**src/rtl/wb_stage_pipe.sv**
```systemverilog
// Writeback stage: one-hot source select, output register plus one-entry
// skid buffer toward the register-file write port, forwarding bus,
// sticky illegal-select flag and retire counter.
module wb_stage_pipe #(
  parameter int DATA_W = 16,
  parameter int PC_W   = 8,
  parameter int NREG   = 8,
  parameter int CNT_W  = 16,
  localparam int AW    = (NREG > 1) ? $clog2(NREG) : 1
) (
  input  logic              clk,
  input  logic              rst_n,
  input  logic              in_valid,
  output logic              in_ready,
  input  logic [2:0]        in_vsel,
  input  logic [DATA_W-1:0] in_alu,
  input  logic [DATA_W-1:0] in_mdata,
  input  logic [PC_W-1:0]   in_pc1,
  input  logic [AW-1:0]     in_rd,
  output logic              rf_we,
  input  logic              rf_ready,
  output logic [AW-1:0]     rf_waddr,
  output logic [DATA_W-1:0] rf_wdata,
  output logic              fwd_valid,
  output logic [AW-1:0]     fwd_addr,
  output logic [DATA_W-1:0] fwd_data,
  output logic              sel_err,
  output logic [CNT_W-1:0]  retire_cnt
);

  // True when two or more select bits are set.
  function automatic logic sel_illegal(input logic [2:0] v);
    return (v[0] & v[1]) | (v[0] & v[2]) | (v[1] & v[2]);
  endfunction

  // Write-back value chosen by a one-hot select; zero when no write.
  function automatic logic [DATA_W-1:0] sel_data(input logic [2:0] v,
                                                 input logic [DATA_W-1:0] alu,
                                                 input logic [DATA_W-1:0] mdata,
                                                 input logic [PC_W-1:0] pc1);
    case (v)
      3'b001:  return alu;
      3'b010:  return mdata;
      3'b100:  return DATA_W'(pc1);
      default: return '0;
    endcase
  endfunction

  logic              ov_q, ov_d, or_wr_q, or_wr_d;
  logic [AW-1:0]     or_rd_q, or_rd_d;
  logic [DATA_W-1:0] or_data_q, or_data_d;
  logic              sv_q, sv_d, sr_wr_q, sr_wr_d;
  logic [AW-1:0]     sr_rd_q, sr_rd_d;
  logic [DATA_W-1:0] sr_data_q, sr_data_d;
  logic              sel_err_q, sel_err_d;
  logic [CNT_W-1:0]  cnt_q, cnt_d;

  logic              accept, or_done, or_free, new_wr;
  logic [DATA_W-1:0] new_data;

  // in_ready comes straight from the skid valid flop, so it never
  // depends combinationally on rf_ready.
  assign in_ready = ~sv_q;
  assign accept   = in_valid & ~sv_q;
  assign or_done  = ov_q & (~or_wr_q | rf_ready);
  assign or_free  = ~ov_q | or_done;
  assign new_wr   = (in_vsel == 3'b001) | (in_vsel == 3'b010) | (in_vsel == 3'b100);
  assign new_data = sel_data(in_vsel, in_alu, in_mdata, in_pc1);

  // Next-state: OR refills from SR first (FIFO order), else from the input;
  // a stalled OR diverts a new accept into SR.
  always_comb begin
    ov_d      = ov_q;
    or_wr_d   = or_wr_q;
    or_rd_d   = or_rd_q;
    or_data_d = or_data_q;
    sv_d      = sv_q;
    sr_wr_d   = sr_wr_q;
    sr_rd_d   = sr_rd_q;
    sr_data_d = sr_data_q;
    if (or_free) begin
      if (sv_q) begin
        // in_ready is low while SR is full, so no accept competes here.
        ov_d      = 1'b1;
        or_wr_d   = sr_wr_q;
        or_rd_d   = sr_rd_q;
        or_data_d = sr_data_q;
        sv_d      = 1'b0;
      end else if (accept) begin
        ov_d      = 1'b1;
        or_wr_d   = new_wr;
        or_rd_d   = in_rd;
        or_data_d = new_data;
      end else begin
        ov_d      = 1'b0;
      end
    end else if (accept) begin
      sv_d      = 1'b1;
      sr_wr_d   = new_wr;
      sr_rd_d   = in_rd;
      sr_data_d = new_data;
    end
    sel_err_d = sel_err_q | (accept & sel_illegal(in_vsel));
    cnt_d     = or_done ? cnt_q + CNT_W'(1) : cnt_q;
  end

  // State registers; reset discards pending entries and clears all fields.
  always_ff @(posedge clk or negedge rst_n) begin
    if (!rst_n) begin
      ov_q      <= 1'b0;
      or_wr_q   <= 1'b0;
      or_rd_q   <= '0;
      or_data_q <= '0;
      sv_q      <= 1'b0;
      sr_wr_q   <= 1'b0;
      sr_rd_q   <= '0;
      sr_data_q <= '0;
      sel_err_q <= 1'b0;
      cnt_q     <= '0;
    end else begin
      ov_q      <= ov_d;
      or_wr_q   <= or_wr_d;
      or_rd_q   <= or_rd_d;
      or_data_q <= or_data_d;
      sv_q      <= sv_d;
      sr_wr_q   <= sr_wr_d;
      sr_rd_q   <= sr_rd_d;
      sr_data_q <= sr_data_d;
      sel_err_q <= sel_err_d;
      cnt_q     <= cnt_d;
    end
  end

  assign rf_we      = ov_q & or_wr_q;
  assign rf_waddr   = or_rd_q;
  assign rf_wdata   = or_data_q;
  assign fwd_valid  = rf_we;
  assign fwd_addr   = or_rd_q;
  assign fwd_data   = or_data_q;
  assign sel_err    = sel_err_q;
  assign retire_cnt = cnt_q;

endmodule

```
**config.mk**
```make
export PLATFORM = asap7
export DESIGN_NAME = wb_stage_pipe
export DESIGN_NICKNAME = d
export VERILOG_FILES = /design/src/rtl/wb_stage_pipe.sv
export SDC_FILE = /design/constraint.sdc
export NUM_CORES = 1
export LEC_CHECK = 0
export ABC_AREA = 1
export BUFFER_PORTS_ARGS = -buffer_cell BUFx2_ASAP7_75t_R
export CORE_AREA = 1 1 11.9 12.1
export CORNER = TC
export DETAILED_ROUTE_END_ITERATION = 12
export DIE_AREA = 0 0 12.9 13.1
export GPL_TIMING_DRIVEN = 0
export PLACE_DENSITY = 0.7
export REMOVE_ABC_BUFFERS = 1
export SYNTH_ARGS = -nofsm -noshare
export SYNTH_HDL_FRONTEND = slang
export SYNTH_SLANG_ARGS = --single-unit
```
**constraint.sdc**
```tcl
# times in ps, capacitances in fF
create_clock -name clk -period 298 [get_ports clk]
set_input_delay 29.8 -clock clk [delete_from_list [all_inputs] [get_ports clk]]
set_output_delay 29.8 -clock clk [all_outputs]
set_load 0.5 [all_outputs]
```
==> results of run 1 <==
==> what timing repair did <==
item / in CTS / in global routing
gates cloned: 2 / 0
pin swaps: 2 / 0
setup buffers: 3 / 0
endpoints found under the hold margin: 4 / 0
setup endpoints to repair: 43 / 11
hold buffers: 4 / 0
resized for setup: 2 / 1
==> worst paths after layout <==
| path | from | end | slack [ps] | cells past startpoint |
|---|---|---|---|---|
| setup / recovery | sv_q | sr_data_q[8] | 16 | 5 |
| hold / removal | in_mdata[0] | sr_data_q[0] | 7 | 5 |
| setup reg to reg | sv_q | sr_data_q[8] | 16 | 5 |
| hold reg to reg | sr_data_q[6] | sr_data_q[6] | 56 | 1 |
| max in group asynchronous | rst_n | fwd_data[14] | 223 | 1 |
| min in group asynchronous | rst_n | retire_cnt[1] | 23 | 1 |
==> state kept, by name, summed over array words and instances (netlist names) <==
| signal | count |
|---|---|
| fwd_data | 16 |
| retire_cnt | 16 |
| sr_data_q | 16 |
| fwd_addr | 3 |
| sr_rd_q | 3 |
| or_wr_q | 1 |
| ov_q | 1 |
| sel_err | 1 |
| sr_wr_q | 1 |
| sv_q | 1 |
==> cells by family (layout without fill, tap and decap cells) <==
kind of cell           Yosys count  after routing
flip-flops                      59             59
other                            1             59
AND/OR/NAND/NOR                116            118
XOR/XNOR                         9              9
AO/OA/AOI/OAI                   98             98
buffers and inverters           99            194
==> stage by stage <==
step,area [sq um],utilization,setup WS [ps],setup TNS [ps]
5_1_grt,65.13,0.5556,5.688,0
4_1_cts,65.07,0.5551,2.338,0
3_5_place_dp,62.23,0.5308,-189.2,-4969
3_3_place_gp,62.23,0.5308,-188.6,-4944
6_report,65.13,0.5556,15.74,0
2_1_floorplan,52.09,-,-122.5,-2713
==> critical path, cell delays in order, from the launching register on <==
cell	delay, ps
DFFASRHQNx1	74
BUFx3	39
NAND2x1	39
NOR2x2	66
NOR2x1	22
AO21x1	20
==> power groups by stage <==
| stage | registers, uW | clock network, uW | logic, uW |
|---|---|---|---|
| finish | 353 | 206 | 330 |
| global route | 358 | 218 | 351 |
| CTS | 353 | 209 | 333 |
| global placement | 360 | 0 | 321 |
| floorplan | 353 | 0 | 223 |
| detailed placement | 362 | 0 | 324 |
==> layer usage <==
layer  up-vias  global-route usage  part of all wire
M7           -                   0                 0
M6           0                   0                 0
M5           0             0.03205             0.043
M4          57             0.03412              0.12
M3         238              0.1512              0.46
M2        1976              0.1790              0.37
M1        1419                   -                 -
==> area by class of cell <==
class | instances | area share
Multi-Input combinational cell | 225 | 0.3759
Sequential cell | 59 | 0.3434
Timing Repair Buffer | 114 | 0.1292
Inverter | 64 | 0.04500
Tie cell | 59 | 0.03962
Tap cell | 80 | 0.03582
Clock buffer | 14 | 0.02888
Clock inverter | 2 | 0.002239
==> cell usage in the layout, fill, tap and decap left out <==
| master | count |
|---|---|
| OA21x2 | 12 |
| AND3x1 | 3 |
| BUFx3 | 2 |
| NOR2x2 | 6 |
| NOR3x2 | 2 |
| NAND2x1 | 36 |
| BUFx2 | 111 |
| OR3x1 | 3 |
| AO21x1 | 24 |
| BUFx4 | 9 |
| AND2x2 | 12 |
| AOI21x1 | 16 |
| NAND3x1 | 2 |
| BUFx8 | 2 |
| OAI21x1 | 26 |
| BUFx10 | 3 |
| TIEHIx1 | 59 |
| NOR3x1 | 2 |
| AND4x1 | 1 |
| NAND2x2 | 2 |
| INVx3 | 3 |
| NOR2x1 | 46 |
| OAI22x1 | 15 |
| AND3x2 | 1 |
| INVx4 | 1 |
| NAND3x2 | 1 |
| XOR2x1 | 2 |
| XOR2x2 | 7 |
| DFFASRHQNx1 | 59 |
| INVx2 | 4 |
| INVx1 | 58 |
| AOI211x1 | 3 |
| AND2x4 | 1 |
| AOI22x1 | 2 |
| BUFx6f | 1 |
==> flow_summary.json, run 1 <==
{
  "final_layout_size_suffix_gt1_frac": 0.3352,
  "dp_cells": 592,
  "pwr-share-seq": 0.397,
  "switching_share": 0.3612,
  "multi_input_area_sq_um": 24.48,
  "maxCapViolCount": 0,
  "cts.htree.levels": 3,
  "totalPowerFinal_uw": 889.0,
  "power_frac_clock": 0.232,
  "hold_class": "input port to flip-flop",
  "worstSetupStartpointType": "flip-flop",
  "yosys.area_share.simple": 0.2203,
  "via_per_inst": 5.981,
  "fin_crit_sh": 0.9472,
  "start_util": 0.4471,
  "p_per_area_mw_per_mm2": 13650,
  "synth_area_per_cell_sq_um": 0.1372,
  "status": "finished clean",
  "hold_violations": 0,
  "area.growth.synth_to_final_pct": 24.26,
  "rsz0062_at_grt": "no",
  "syn_area_sq_um": 52.42,
  "ys_top_cells_by_area": "DFFASRHQNx1 (43%), NOR2x1 (7.5%), NAND2x1 (6.0%)",
  "async_flop_share": 1.000,
  "synthTopCellsByCount": "DFFASRHQNx1 (59), INVx1 (58), NOR2x1 (45), NAND2x1 (36), OAI21x1 (26)",
  "hpwl_microns": 732.8,
  "synth_comb_area_leader": "simple AND/OR/NAND/NOR gates",
  "grt_pass1_vias": 3687,
  "die_w_microns": 12.90,
  "finClkSkew_ps": 3.524,
  "wl_m4_microns": 129,
  "p_leak_uw": 0.04389,
  "slew_headroom": 0.1631,
  "crit_arrival_ps": 326,
  "combPwrFrac": 0.371,
  "postSynthCellCount": 382,
  "die_h_microns": 13.10,
  "first_iter_violations": 50,
  "wl_per_cell_microns": 1.687,
  "holdWs_ps": 7.351,
  "worst_ep_required_time_ps": 342,
  "period_minus_slack_ps": 282.3,
  "max_freq_mhz": 3543,
  "firstDrtPassIters": 3,
  "cts.clk_slew.worst_paths_ps": 21,
  "numPortBuffers": 107,
  "synth_xor_area_frac": 0.02809,
  "cp_max_fo": 20,
  "clockBufferDepth": 2,
  "routed_wl_mm": 1.041,
  "ant_nets": 0,
  "vias": 3690,
  "synthAdderAreaFrac": 0,
  "synth_top_area_share": 0.4267,
  "clk-insertion-delay-late_ps": 61,
  "grt_pass1_wl_mm": 1.715,
  "drc": 0,
  "worst_pin_slew_ps": 267.8,
  "placementRows": 40,
  "dieArea_sq_um": 169.0,
  "numCtsBuffers": 9,
  "cts_sinks": 59,
  "synth-seq-area-share": 0.4267,
  "ys_seq_elements": 59,
  "peakVddDrop_v": 0.007038,
  "wl_m2_microns": 383,
  "final_net_count": 582,
  "core_sq_um": 117.2,
  "yosysTopAreaCell": "DFFASRHQNx1",
  "drv_slew": 0,
  "cp-end-kind": "flip-flop",
  "finalSetupViolCount": 0,
  "grt_overflow_total": 0,
  "layout.cells.non_filler": 617,
  "yosysMostFrequentCell": "DFFASRHQNx1",
  "wl_m3_microns": 482,
  "register_area_sq_um": 22.37,
  "synth_ff_type": "DFFASRHQNx1",
  "synth_compound_area_frac": 0.2142,
  "cts_tree": "done",
  "gp_congestion": 0.5431,
  "crit_type": "flip-flop to flip-flop",
  "clockRootBuffer": "BUFx4",
  "cellInternalPower_uw": 567.9,
  "yosysWarningCount": 1,
  "netSwitchingPower_uw": 321.1,
  "num_antenna_cells": 0,
  "nFillCells": 655,
  "grt_max_degree": 60,
  "num_io_pins": 108,
  "grt_use_total": 0.08002,
  "ys_types": 32
}
No activity file was read; power rests on OpenSTA's default activity.
==> run 2: changes to the inputs <==
--- a/config.mk
+++ b/config.mk
@@ -5,13 +5,12 @@
 export SDC_FILE = /design/constraint.sdc
 export NUM_CORES = 1
 export LEC_CHECK = 0
-export ABC_AREA = 1
 export BUFFER_PORTS_ARGS = -buffer_cell BUFx2_ASAP7_75t_R
-export CORE_AREA = 1 1 11.9 12.1
+export CORE_AREA = 1 1 11.6 11.8
 export CORNER = TC
 export DETAILED_ROUTE_END_ITERATION = 12
-export DIE_AREA = 0 0 12.9 13.1
-export GPL_TIMING_DRIVEN = 0
+export DIE_AREA = 0 0 12.6 12.8
+export GPL_TIMING_DRIVEN = 1
 export PLACE_DENSITY = 0.7
 export REMOVE_ABC_BUFFERS = 1
 export SYNTH_ARGS = -nofsm -noshare
==> flow_summary.json, run 2 <==
{
  "status": "finished clean",
  "pwr-share-seq": 0.428,
  "nFillCells": 650,
  "drv_slew": 0,
  "clockBufferDepth": 2,
  "num_io_pins": 108,
  "mostFrequentLayoutCell": "BUFx2",
  "yosysWarningCount": 1,
  "synthTopCellsByCount": "DFFASRHQNx1 (59), INVx1 (50), BUFx2 (34), OA21x2 (31), AND3x1 (25)",
  "period_minus_slack_ps": 270.0,
  "placementRows": 39,
  "cts_tree": "done",
  "finClkSkew_ps": 6.143,
  "clk-insertion-delay-late_ps": 63,
  "path_common_cell": "OR3x1",
  "core_sq_um": 110.9,
  "synth_area_per_cell_sq_um": 0.1392,
  "max_freq_mhz": 3704,
  "ys_top_cells_by_area": "DFFASRHQNx1 (45%), OA21x2 (6.4%), BUFx2 (5.0%)",
  "p_leak_uw": 0.04077,
  "worst_ep_required_time_ps": 345,
  "grt_overflow_total": 0,
  "final_net_count": 561,
  "ff2ff_path_depth": 4,
  "power_frac_clock": 0.169,
  "grt_max_degree": 60,
  "fin_ws_ps": 28.03,
  "die_h_microns": 12.80,
  "grt_use_total": 0.07622,
  "yosysMostFrequentCell": "DFFASRHQNx1",
  "async_flop_share": 1.000,
  "worstSetupStartpointType": "flip-flop",
  "cts_sinks": 59,
  "final_layout_size_suffix_gt1_frac": 0.4399,
  "hpwl_microns": 745.2,
  "cellInternalPower_uw": 635.1,
  "finalSetupViolCount": 0,
  "cp_cell_sequence": "OR3x1 -> OR3x1 -> OR4x1 -> XNOR2x2",
  "start_util": 0.4443,
  "area.growth.synth_to_final_pct": 26.10,
  "clockRootBuffer": "BUFx2",
  "wl_m3_microns": 443,
  "grt_pass1_wl_mm": 1.621,
  "wl_per_cell_microns": 1.665,
  "cts_resized": 0,
  "drc": 0,
  "numCtsBuffers": 9,
  "wl_m4_microns": 110,
  "max_stage_delay_ps": 78,
  "vias": 3674,
  "die_w_microns": 12.60,
  "final_cell_mix": "BUFx2 (126), DFFASRHQNx1 (59), TIEHIx1 (59), INVx1 (50), OA21x2 (31)",
  "rsz0062_at_grt": "no",
  "grt_pass1_vias": 3548,
  "synth_ff_type": "DFFASRHQNx1",
  "holdPathStages": 4,
  "dieArea_sq_um": 161.3,
  "ant_nets": 0,
  "slowest_stage": "DFFASRHQNx1",
  "p_per_area_mw_per_mm2": 15200,
  "wl_m2_microns": 391,
  "netSwitchingPower_uw": 309.5,
  "slew_headroom": 0.6116,
  "crit_arrival_ps": 317,
  "synth_top_area_share": 0.4540,
  "firstDrtPassIters": 4,
  "numPortBuffers": 107,
  "cts.htree.levels": 3,
  "worst_pin_slew_ps": 124.3,
  "crit_type": "flip-flop to flip-flop",
  "combPwrFrac": 0.403,
  "holdWs_ps": 7.082,
  "synth-seq-area-share": 0.4540,
  "hold_class": "input port to flip-flop",
  "gp_congestion": 0.5374,
  "num_antenna_cells": 0,
  "syn_area_sq_um": 49.27,
  "switching_share": 0.3276,
  "postSynthCellCount": 354,
  "place_ws_ps": 37.08,
  "via_per_inst": 6.185,
  "ys_types": 28,
  "hold_violations": 0,
  "cp-end-kind": "flip-flop",
  "first_iter_violations": 105,
  "cts.clk_slew.worst_paths_ps": 32,
  "maxCapViolCount": 0,
  "routed_wl_microns": 989,
  "peakVddDrop_v": 0.006362,
  "ys_seq_elements": 59,
  "yosysTopAreaCell": "DFFASRHQNx1",
  "fin_crit_sh": 0.9059,
  "cp_max_fo": 7
}
-- run 2: cell count changes after synthesis, sizes merged, moves of 14 or more --
cell	delta
NAND2	-14
INV	-14
OA21	+19
AND3	+21
OR3	+19
NOR2	-47
OAI22	-15
OA211	+20
-- run 2: layout make-up --
class | count | area (sq um) | share of cell area
Sequential cell | 59 | 22.37 | 0.3600
Multi-Input combinational cell | 205 | 21.67 | 0.3487
Timing Repair Buffer | 127 | 9.535 | 0.1535
Tie cell | 59 | 2.581 | 0.04154
Tap cell | 78 | 2.274 | 0.03661
Inverter | 50 | 2.187 | 0.03520
Clock buffer | 13 | 1.283 | 0.02065
Clock inverter | 3 | 0.2333 | 0.003755
-- run 2: kinds of logic (layout without fill, tap and decap cells) --
group	after synthesis	count (layout)	share of synthesized area
adder cells (fa/ha/maj)	1	1	0.002664
AO/OA/AOI/OAI	94	94	0.2163
AND/OR/NAND/NOR	98	98	0.1802
other	1	59	0.0008878
XOR/XNOR	12	12	0.04054
buffers and inverters	89	193	0.1054
flip-flops	59	59	0.4540
-- run 2: repair_timing --
item	4_1_cts	5_1_grt
hold buffers	6	3
hold endpoints to repair	66	3
setup buffers	0	0
-- run 2: layer usage --
metal  part of all wire  global-route usage
M7                    0                   0
M6                    0                   0
M5                0.043             0.03135
M4                 0.11             0.03813
M3                 0.45              0.1369
M2                 0.40              0.1722
-- run 2: worst paths after layout --
check,startpoint,to,slack (ps)
min in group asynchronous,rst_n,retire_cnt[6],14
hold / removal,rf_ready,retire_cnt[0],7
max in group asynchronous,rst_n,sel_err,242
setup / recovery,retire_cnt[4],retire_cnt[13],28
hold reg to reg,fwd_addr[0],fwd_addr[0],57
setup reg to reg,retire_cnt[4],retire_cnt[13],28
-- run 2: power by group through the flow --
stage | sequential (uW) | combinational, uW | clock (uW)
final | 404 | 381 | 160
after global placement | 411 | 377 | 0
after floorplan | 411 | 248 | 0
after detailed placement | 412 | 381 | 0
after CTS | 405 | 384 | 163
after global routing | 410 | 404 | 171
-- run 2: worst max-delay path: cells and delay by family (launching register included) --
family           cells  cell delay, ps
XOR/XNOR             1              30
AND/OR/NAND/NOR      3             144
flip-flops           1              78
-- run 2: per-stage QoR --
step	setup TNS [ps]	total power, uW	cells	utilization	instance area, sq um
after global routing	0	985.5	594	0.5603	62.13
after floorplan	-2200	659.3	373	-	48.80
final	0	944.6	594	0.5603	62.13
after detailed placement	0	793.2	569	0.5407	59.95
after CTS	0	951.9	591	0.5583	61.91
after global placement	0	787.9	569	0.5407	59.95
==> run 3: changes to the inputs <==
--- a/config.mk
+++ b/config.mk
@@ -6,10 +6,10 @@
 export NUM_CORES = 1
 export LEC_CHECK = 0
 export BUFFER_PORTS_ARGS = -buffer_cell BUFx2_ASAP7_75t_R
-export CORE_AREA = 1 1 11.6 11.8
+export CORE_AREA = 1.2 1.2 11.8 12
 export CORNER = TC
 export DETAILED_ROUTE_END_ITERATION = 12
-export DIE_AREA = 0 0 12.6 12.8
+export DIE_AREA = 0 0 13 13.2
 export GPL_TIMING_DRIVEN = 1
 export PLACE_DENSITY = 0.7
 export REMOVE_ABC_BUFFERS = 1
==> constraint.sdc (replaced) <==
# times in ps, capacitances in fF
create_clock -name clk -period 320 [get_ports clk]
set_input_delay 32 -clock clk [delete_from_list [all_inputs] [get_ports clk]]
set_output_delay 32 -clock clk [all_outputs]
set_load 0.5 [all_outputs]
==> flow_summary.json, run 3 (synthesis gave the netlist of run 2 again) <==
{
  "status": "finished clean",
  "fin_ws_ps": 27.61,
  "ff2ff_path_depth": 5,
  "ant_nets": 0,
  "clockRootBuffer": "BUFx2",
  "crit_arrival_ps": 335,
  "p_per_area_mw_per_mm2": 14190,
  "cp_max_fo": 19,
  "worst_ep_required_time_ps": 362,
  "grt_pass1_wl_mm": 1.664,
  "cts_tree": "done",
  "drc": 0,
  "num_io_pins": 108,
  "fin_crit_sh": 0.9137,
  "die_h_microns": 13.20,
  "vias": 3682,
  "worstSetupStartpointType": "flip-flop",
  "cts_resized": 0,
  "worst_pin_slew_ps": 177.7,
  "cts.clk_slew.worst_paths_ps": 30,
  "mostFrequentLayoutCell": "BUFx2",
  "finalSetupViolCount": 0,
  "area.growth.synth_to_final_pct": 24.59,
  "totalPowerFinal_uw": 871.2,
  "hpwl_microns": 772.3,
  "placementRows": 39,
  "final_cell_mix": "BUFx2 (122), DFFASRHQNx1 (59), TIEHIx1 (59), INVx1 (50), OA21x2 (31)",
  "clk-insertion-delay-late_ps": 62,
  "grt_overflow_total": 0,
  "dieArea_sq_um": 171.6,
  "period_minus_slack_ps": 292.4,
  "final_net_count": 554,
  "numCtsBuffers": 9,
  "p_leak_uw": 0.03990,
  "holdWs_ps": 7.013,
  "firstDrtPassIters": 4,
  "via_per_inst": 6.283,
  "final_layout_size_suffix_gt1_frac": 0.4311,
  "nFillCells": 614,
  "hold_class": "input port to flip-flop",
  "hold_violations": 0,
  "rsz0062_at_grt": "no",
  "place_ws_ps": 31.78,
  "grt_use_total": 0.07336,
  "core_sq_um": 110.9,
  "routed_wl_mm": 1.020,
  "wl_per_cell_microns": 1.741,
  "cts.htree.levels": 3,
  "peakVddDrop_v": 0.004970,
  "num_antenna_cells": 0,
  "numPortBuffers": 107,
  "holdPathStages": 3,
  "tns_ps": 0,
  "cts_sinks": 59,
  "clockBufferDepth": 2,
  "max_freq_mhz": 3420,
  "grt_max_degree": 60,
  "cts_setup_buffers": 0,
  "first_iter_violations": 79,
  "cp-end-kind": "flip-flop",
  "grt_pass1_vias": 3522,
  "slew_headroom": 0.4448,
  "start_util": 0.4443,
  "die_w_microns": 13,
  "maxCapViolCount": 0,
  "drv_slew": 0,
  "gp_congestion": 0.5440,
  "finClkSkew_ps": 5.362,
  "ctsHoldBuffers": 4,
  "crit_type": "flip-flop to flip-flop"
}
==> run 3: worst max-delay path, cell delays in order, from the launching register on <==
cell	delay (ps)
DFFASRHQNx1	73
BUFx3	31
OR3x1	39
OA21x2	54
OA211x2	60
AOI21x1	13
==> run 3: final timing paths <==
kind	startpoint	to	slack [ps]
max	or_wr_q	fwd_addr[0]	28
min	in_rd[0]	sr_rd_q[0]	7
max reg2reg	or_wr_q	fwd_addr[0]	28
min reg2reg	fwd_addr[1]	fwd_addr[1]	56
max in group asynchronous	rst_n	sr_data_q[6]	265
min in group asynchronous	rst_n	retire_cnt[7]	11
==> run 3: cell type report <==
| type | count | area [sq um] | share of cell area |
|---|---|---|---|
| Sequential cell | 59 | 22.37 | 0.3644 |
| Multi-Input combinational cell | 205 | 21.67 | 0.3530 |
| Timing Repair Buffer | 120 | 8.879 | 0.1447 |
| Tie cell | 59 | 2.581 | 0.04204 |
| Tap cell | 78 | 2.274 | 0.03705 |
| Inverter | 50 | 2.187 | 0.03563 |
| Clock buffer | 14 | 1.356 | 0.02209 |
| Clock inverter | 1 | 0.07290 | 0.001188 |
==> run 3: power breakdown <==
group          total (uW)  switching [uW]  leakage (uW)  internal (uW)
logic                 347             149        0.0276            198
clock network         144            75.3       0.00161           69.0
registers             380            58.9        0.0107            321
==> run 3: metrics by stage <==
step,utilization,instances,instance area (sq um)
2_1_floorplan,-,373,48.80
3_3_place_gp,0.5381,567,59.66
3_5_place_dp,0.5381,567,59.66
4_1_cts,0.5536,586,61.38
5_1_grt,0.5536,586,61.38
6_report,0.5536,586,61.38
==> run 3: metal layers <==
metal,track usage,routed length [microns],share of wire,vias up
M1,-,-,-,1411
M2,0.1686,391,0.38,1973
M3,0.1278,443,0.43,242
M4,0.03780,133,0.13,56
M5,0.03159,52,0.051,0
M6,0,0,0,0
M7,0,0,0,-
